### config.mk
export PLATFORM = asap7
export DESIGN_NAME = alm_log_divider
export DESIGN_NICKNAME = d
export VERILOG_FILES = /design/src/rtl/alm_log_divider.sv
export SDC_FILE = /design/constraint.sdc
export NUM_CORES = 1
export LEC_CHECK = 0
export BUFFER_PORTS_ARGS = -buffer_cell BUFx2_ASAP7_75t_R
export CORE_ASPECT_RATIO = 0.6
export CORE_MARGIN = 0.75
export CORE_UTILIZATION = 48
export CORNER = WC
export CTS_CLUSTER_SIZE = 20
export DETAILED_ROUTE_END_ITERATION = 16
export HOLD_SLACK_MARGIN = 2.0
export PLACE_DENSITY = 0.67
export SKIP_LAST_GASP = 1
export SLEW_MARGIN = 20
export SYNTH_ARGS = -nofsm -noshare
export SYNTH_HDL_FRONTEND = slang
export SYNTH_SLANG_ARGS = --single-unit
### constraint.sdc
# times in ps, capacitances in fF
create_clock -name clk -period 910 [get_ports clk]
set_clock_uncertainty 20 [all_clocks]
set_input_delay 227.5 -clock clk [delete_from_list [all_inputs] [get_ports clk]]
set_output_delay 227.5 -clock clk [all_outputs]
set_load 5 [all_outputs]
### src/rtl/alm_log_divider.sv
// Mitchell-style approximate log-domain divider.
// Each operand is reduced to a log form: the index of its leading one plus the
// bits below that one, left-aligned. The two logs are subtracted and the
// result is converted back to a fixed-point quotient. A and B are captured in
// an input register, and three compute stages follow it. The whole pipe
// advances together unless the output is valid and not accepted.
module alm_log_divider #(
  parameter int BW      = 16,
  parameter int FRAC_BW = 8
) (
  input  logic                  clk,
  input  logic                  rst,
  input  logic                  in_valid,
  output logic                  in_ready,
  input  logic [BW-1:0]         A,
  input  logic [BW-1:0]         B,
  output logic                  out_valid,
  input  logic                  out_ready,
  output logic [BW+FRAC_BW-1:0] quotient,
  output logic                  div_zero
);

  localparam int KW = $clog2(BW);   // leading-one index width
  localparam int EW = KW + 2;       // signed exponent width, covers -BW .. BW-1
  localparam int QW = BW + FRAC_BW;

  // Index of the most significant set bit; 0 when x is zero.
  function automatic logic [KW-1:0] lead_one(input logic [BW-1:0] x);
    logic [KW-1:0] k;
    k = '0;
    for (int i = 0; i < BW; i++) begin
      if (x[i]) k = KW'(i);
    end
    return k;
  endfunction

  // Bits below the leading one, left-aligned into BW-1 bits.
  function automatic logic [BW-2:0] norm_frac(input logic [BW-1:0] x,
                                              input logic [KW-1:0] k);
    logic [BW-1:0] sh;
    sh = x << ((BW - 1) - int'(k));
    return sh[BW-2:0];
  endfunction

  logic stall, adv;

  // Input register
  logic          v0_q, v0_d;
  logic [BW-1:0] a0_q, a0_d, b0_q, b0_d;
  // Stage 1: log form
  logic          v1_q, v1_d;
  logic [KW-1:0] ka1_q, ka1_d, kb1_q, kb1_d;
  logic [BW-2:0] fa1_q, fa1_d, fb1_q, fb1_d;
  logic          za1_q, za1_d, zb1_q, zb1_d;
  // Stage 2: log difference
  logic                 v2_q, v2_d;
  logic [BW-2:0]        frac2_q, frac2_d;
  logic signed [EW-1:0] e2_q, e2_d;
  logic                 za2_q, za2_d, zb2_q, zb2_d;
  // Stage 3: output
  logic          out_valid_q, out_valid_d;
  logic [QW-1:0] quotient_q, quotient_d;
  logic          div_zero_q, div_zero_d;

  assign stall     = out_valid_q & ~out_ready;
  assign adv       = ~stall;
  assign in_ready  = adv;
  assign out_valid = out_valid_q;
  assign quotient  = quotient_q;
  assign div_zero  = div_zero_q;

  // Input capture and log conversion of the captured operands.
  always_comb begin
    // NOTE: every signal gets a hold-value default first, so no path leaves it unassigned and no latch is inferred.
    v0_d  = v0_q;
    a0_d  = a0_q;
    b0_d  = b0_q;
    v1_d  = v1_q;
    ka1_d = ka1_q;
    kb1_d = kb1_q;
    fa1_d = fa1_q;
    fb1_d = fb1_q;
    za1_d = za1_q;
    zb1_d = zb1_q;
    if (adv) begin
      v0_d  = in_valid;
      a0_d  = A;
      b0_d  = B;
      v1_d  = v0_q;
      ka1_d = lead_one(a0_q);
      kb1_d = lead_one(b0_q);
      fa1_d = norm_frac(a0_q, lead_one(a0_q));
      fb1_d = norm_frac(b0_q, lead_one(b0_q));
      za1_d = (a0_q == '0);
      zb1_d = (b0_q == '0);
    end
  end

  // Log-domain subtraction; a fraction borrow moves one unit out of the exponent.
  always_comb begin
    logic [BW-1:0] diff;
    logic          borrow;
    diff    = {1'b0, fa1_q} - {1'b0, fb1_q};
    borrow  = (fa1_q < fb1_q);
    v2_d    = v2_q;
    frac2_d = frac2_q;
    e2_d    = e2_q;
    za2_d   = za2_q;
    zb2_d   = zb2_q;
    if (adv) begin
      v2_d    = v1_q;
      frac2_d = diff[BW-2:0];
      e2_d    = EW'(ka1_q) - EW'(kb1_q) - EW'(borrow);
      za2_d   = za1_q;
      zb2_d   = zb1_q;
    end
  end

  // Antilog: shift the restored mantissa into the fixed-point quotient.
  always_comb begin
    logic [QW-1:0] m_ext;
    int            s;
    m_ext       = QW'({1'b1, frac2_q});
    s           = int'(e2_q) + FRAC_BW - (BW - 1);
    out_valid_d = out_valid_q;
    quotient_d  = quotient_q;
    div_zero_d  = div_zero_q;
    if (adv) begin
      out_valid_d = v2_q;
      div_zero_d  = zb2_q;
      if (zb2_q)      quotient_d = '1;
      else if (za2_q) quotient_d = '0;
      else if (s >= 0) quotient_d = m_ext << s;
      else            quotient_d = m_ext >> (-s);
    end
  end

  // Stage valids and visible outputs: cleared by reset, otherwise follow _d.
  always_ff @(posedge clk) begin
    // NOTE: sequential state uses non-blocking assignments so every flop samples pre-edge values.
    if (rst) begin
      v0_q        <= 1'b0;
      v1_q        <= 1'b0;
      v2_q        <= 1'b0;
      out_valid_q <= 1'b0;
      quotient_q  <= '0;
      div_zero_q  <= 1'b0;
    end else begin
      v0_q        <= v0_d;
      v1_q        <= v1_d;
      v2_q        <= v2_d;
      out_valid_q <= out_valid_d;
      quotient_q  <= quotient_d;
      div_zero_q  <= div_zero_d;
    end
  end

  // Datapath payload registers, qualified by the stage valids.
  always_ff @(posedge clk) begin
    // NOTE: payload flops are not reset; their contents are ignored until the matching valid is set.
    a0_q    <= a0_d;
    b0_q    <= b0_d;
    ka1_q   <= ka1_d;
    kb1_q   <= kb1_d;
    fa1_q   <= fa1_d;
    fb1_q   <= fb1_d;
    za1_q   <= za1_d;
    zb1_q   <= zb1_d;
    frac2_q <= frac2_d;
    e2_q    <= e2_d;
    za2_q   <= za2_d;
    zb2_q   <= zb2_d;
  end

endmodule

==> flow_metrics.env <==
export IMPL_clk_pin_slew_worst_paths_ps=21
export IMPL_p_int_uw=442.2
export IMPL_fin_crit_ps=723.0
export IMPL_timing_fmax_mhz=1383
export IMPL_tns_ps=0
export IMPL_rsz0062_at_grt="no"
export IMPL_timing_rr_start="fa1_q[6]$_SDFFCE_PN0N_"
export IMPL_cp_start_kind="register"
export IMPL_wl_per_cell_um=2.423
export IMPL_hold_viol_final=0
export IMPL_grt_pass1_vias=8375
export IMPL_cts_tree="built"
export IMPL_clock_sinks=123
export IMPL_post_cts_setup_buffers=0
export IMPL_layout_nets=1155
export IMPL_portBuffers=62
export IMPL_fp_dieW_um=22.70
export IMPL_syn_avg_cell_area_um2=0.1169
export IMPL_syn_cell_area_um2=129.4
export IMPL_core_um2=262.9
export IMPL_yosys_warnings=1
export IMPL_wl_m3_mm=1.092
export IMPL_worstSetupEndpoint="frac2_q[14]$_DFFE_PN_"
export IMPL_num_vias=10110
export IMPL_syn_instance_count=1107
export IMPL_wl_m4_um=398
export IMPL_layoutNonFillerInstCount=1213
export IMPL_status="complete, no violations"
export IMPL_critPathKind="reg -> reg"
export IMPL_switching_power_uw=280.4
export IMPL_synth_flop_cell="DFFHQNx1"
export IMPL_p_clk_share_pct=16.8
export IMPL_firstDrtPassIters=4
export IMPL_end_kind="register"
export IMPL_worstMarginPinSlew_ps=259.1
export IMPL_routed_wl_mm=2.939
export IMPL_reg2reg_slack_ps=187
export IMPL_ir_worst_vdd_v=0.002560
export IMPL_dieHeight_um=14.22
export IMPL_finalSetupViolCount=0
export IMPL_powerDensity_nw_per_um2=5363
export IMPL_antenna_cells=0
export IMPL_htreeDepth=4
export IMPL_slew_headroom_pct=19.04
export IMPL_drc=0
export IMPL_path_max_fanout=4
export IMPL_row_count=46
export IMPL_reg2reg_depth=13
export IMPL_globalplace_congestion=0.5921
export IMPL_power_leakage_uw=1.604
export IMPL_power_frac_comb_pct=54.2
export IMPL_hold_class="reg -> reg"
export IMPL_ys_seq_area_share_pct=27.72
export IMPL_fillers=1396
export IMPL_async_flop_share_pct=0
export IMPL_clk_path_buf_depth=2
export IMPL_wl_m2_mm=1.393
export IMPL_place_inst=1186
export IMPL_cp_arrival_ps=807
export IMPL_vias_per_cell=8.331
export IMPL_grt_max_degree=101
export IMPL_initial_core_util_pct=49.22
export IMPL_final_period_utilization_pct=79.45
export IMPL_grt_overflow=0
export IMPL_cts_buffers=17
export IMPL_finalPower_uw=724.2
export IMPL_syn_nets=1149
export IMPL_cts_hold_fix_buffers=0
export IMPL_drive_above_1_share_pct=37.20
export IMPL_grt_use_total_pct=11.06
export IMPL_cp_data_required_time_ps=994
export IMPL_drtIter0Drc=340
export IMPL_layout_setup_ws_ps=187.0
export IMPL_grt_pass1_wl_mm=4.434
export IMPL_die_area_um2=322.7
export IMPL_cts_resized=0
export IMPL_antenna_left=0
export IMPL_synth_seq_cells=123
export IMPL_sw_frac_of_total_pct=38.71
export IMPL_r2r_end="frac2_q[14]$_DFFE_PN_"
export IMPL_slew_viol_final=0
export IMPL_pin_count=63
export IMPL_startpoint="fa1_q[6]$_SDFFCE_PN0N_"
export IMPL_ctsRootBufferMaster="BUFx4"
export IMPL_final_core_util_pct=51.36
export IMPL_hpwl_mm=2.230
export IMPL_syn2layout_area_growth_pct=4.360
export IMPL_ys_types=39
export IMPL_pre_cts_slack_ps=185.7
export IMPL_p_seq_share_pct=28.9
export IMPL_insertion_delay_ps=129
export IMPL_max_cap_viol_count=0
## logic make-up (layout without fill, tap and decap cells)
logic type / after synthesis / count (layout) / synth area share [%]
compound gates: 401 / 401 / 34.26
simple gates: 342 / 342 / 23.37
fa+ha+maj: 18 / 18 / 2.163
xor+xnor: 28 / 28 / 3.493
flops: 123 / 123 / 27.72
buf+inv: 195 / 209 / 8.992
## through the flow
stage | hold WS, ps | cell area, um^2
2_1_floorplan | 60.47 | 129.4
3_3_place_gp | 62.52 | 130.7
3_5_place_dp | 62.96 | 130.7
4_1_cts | 63.04 | 135.0
5_1_grt | 65.94 | 135.0
6_report | 63.09 | 135.0
## sequential cells by signal (all words and copies together) (netlist names)
name / flops
fa1_q: 15
kb1_q: 4
quotient: 24
out_valid: 1
zb1_q: 1
za2_q: 1
frac2_q: 15
fb1_q: 15
za1_q: 1
e2_q: 5
v1_q: 1
zb2_q: 1
b0_q: 16
ka1_q: 4
div_zero: 1
a0_q: 16
v0_q: 1
v2_q: 1
## layout make-up
type                            count  area [um^2]  share of cell area [%]
Tap cell                           92        2.683                   1.987
Multi-Input combinational cell    789        81.90                   60.65
Timing Repair Buffer               70        5.234                   3.876
Clock inverter                      2       0.1458                  0.1080
Clock buffer                       25        4.214                   3.120
Inverter                          112        4.972                   3.682
Sequential cell                   123        35.90                   26.58
## critical path: stages, from the launching register on
cell	delay [ps]
DFFHQNx1	105
XNOR2x2	72
AND2x2	33
AO32x1	55
NOR2x1	25
FAx1	41
MAJx2	54
MAJx2	46
MAJx2	45
MAJx2	47
MAJx2	44
MAJx2	42
XNOR2x2	43
OA21x2	29
## cells in the mapped netlist, drive strengths merged (22+ instances only)
library cell,n,area (um^2)
BUF,83,6.707
OA211,55,6.415
OA21,83,8.471
XNOR2,22,3.558
OR3,50,4.374
DFFHQN,123,35.87
NAND2,72,6.299
NOR2,43,3.820
AND3,41,3.587
AND2,86,7.523
OAI21,29,3.383
INV,112,4.928
AO21,134,11.72
OR2,34,2.974
## layer usage
metal  GRT usage, %  vias up  part of all wire [%]
M7                0        -                     0
M6                0        0                     0
M5            2.065        0                   1.8
M4            4.325       73                    14
M3            16.16      682                    37
M2            31.99     5508                    47
M1                -     3843                     -
## power groups by stage
stage               Clock [uW]  Sequential [uW]  Combinational, uW
floorplan                    0              199                360
global placement             0              213                389
detailed placement           0              213                389
CTS                        123              209                390
global route               127              212                410
finish                     122              210                393
## worst min-delay path by stage
stage / from / endpoint / slack, ps / cells after the start
2_1_floorplan: v2_q$_SDFFE_PP0N_ / out_valid$_SDFFE_PP0N_ / 60 / 1
3_5_place_dp: v2_q$_SDFFE_PP0N_ / out_valid$_SDFFE_PP0N_ / 63 / 1
4_1_cts: v2_q$_SDFFE_PP0N_ / out_valid$_SDFFE_PP0N_ / 63 / 1
3_3_place_gp: v2_q$_SDFFE_PP0N_ / out_valid$_SDFFE_PP0N_ / 63 / 1
5_1_grt: v2_q$_SDFFE_PP0N_ / out_valid$_SDFFE_PP0N_ / 66 / 1
6_report: v2_q$_SDFFE_PP0N_ / out_valid$_SDFFE_PP0N_ / 63 / 1
## cells in the final DEF (no fill, tap or decap), types with 9 or more instances in the layout
cell,netlist,layout
OAI21x1,29,29
MAJx2,12,12
DFFHQNx1,123,121
BUFx10,0,17
AOI21x1,17,17
NOR2x1,42,42
BUFx2,66,71
AOI211x1,10,10
INVx1,110,109
OAI22x1,12,12
XNOR2x2,20,20
AO221x1,17,17
OR2x2,34,34
AO22x1,12,12
OA21x2,83,83
OA211x2,55,55
OR3x1,50,50
AND4x1,9,9
AO32x1,12,12
AND2x2,86,86
AND3x1,41,41
NAND2x1,72,72
AO21x1,134,134
(Power assumes the default switching activity.)
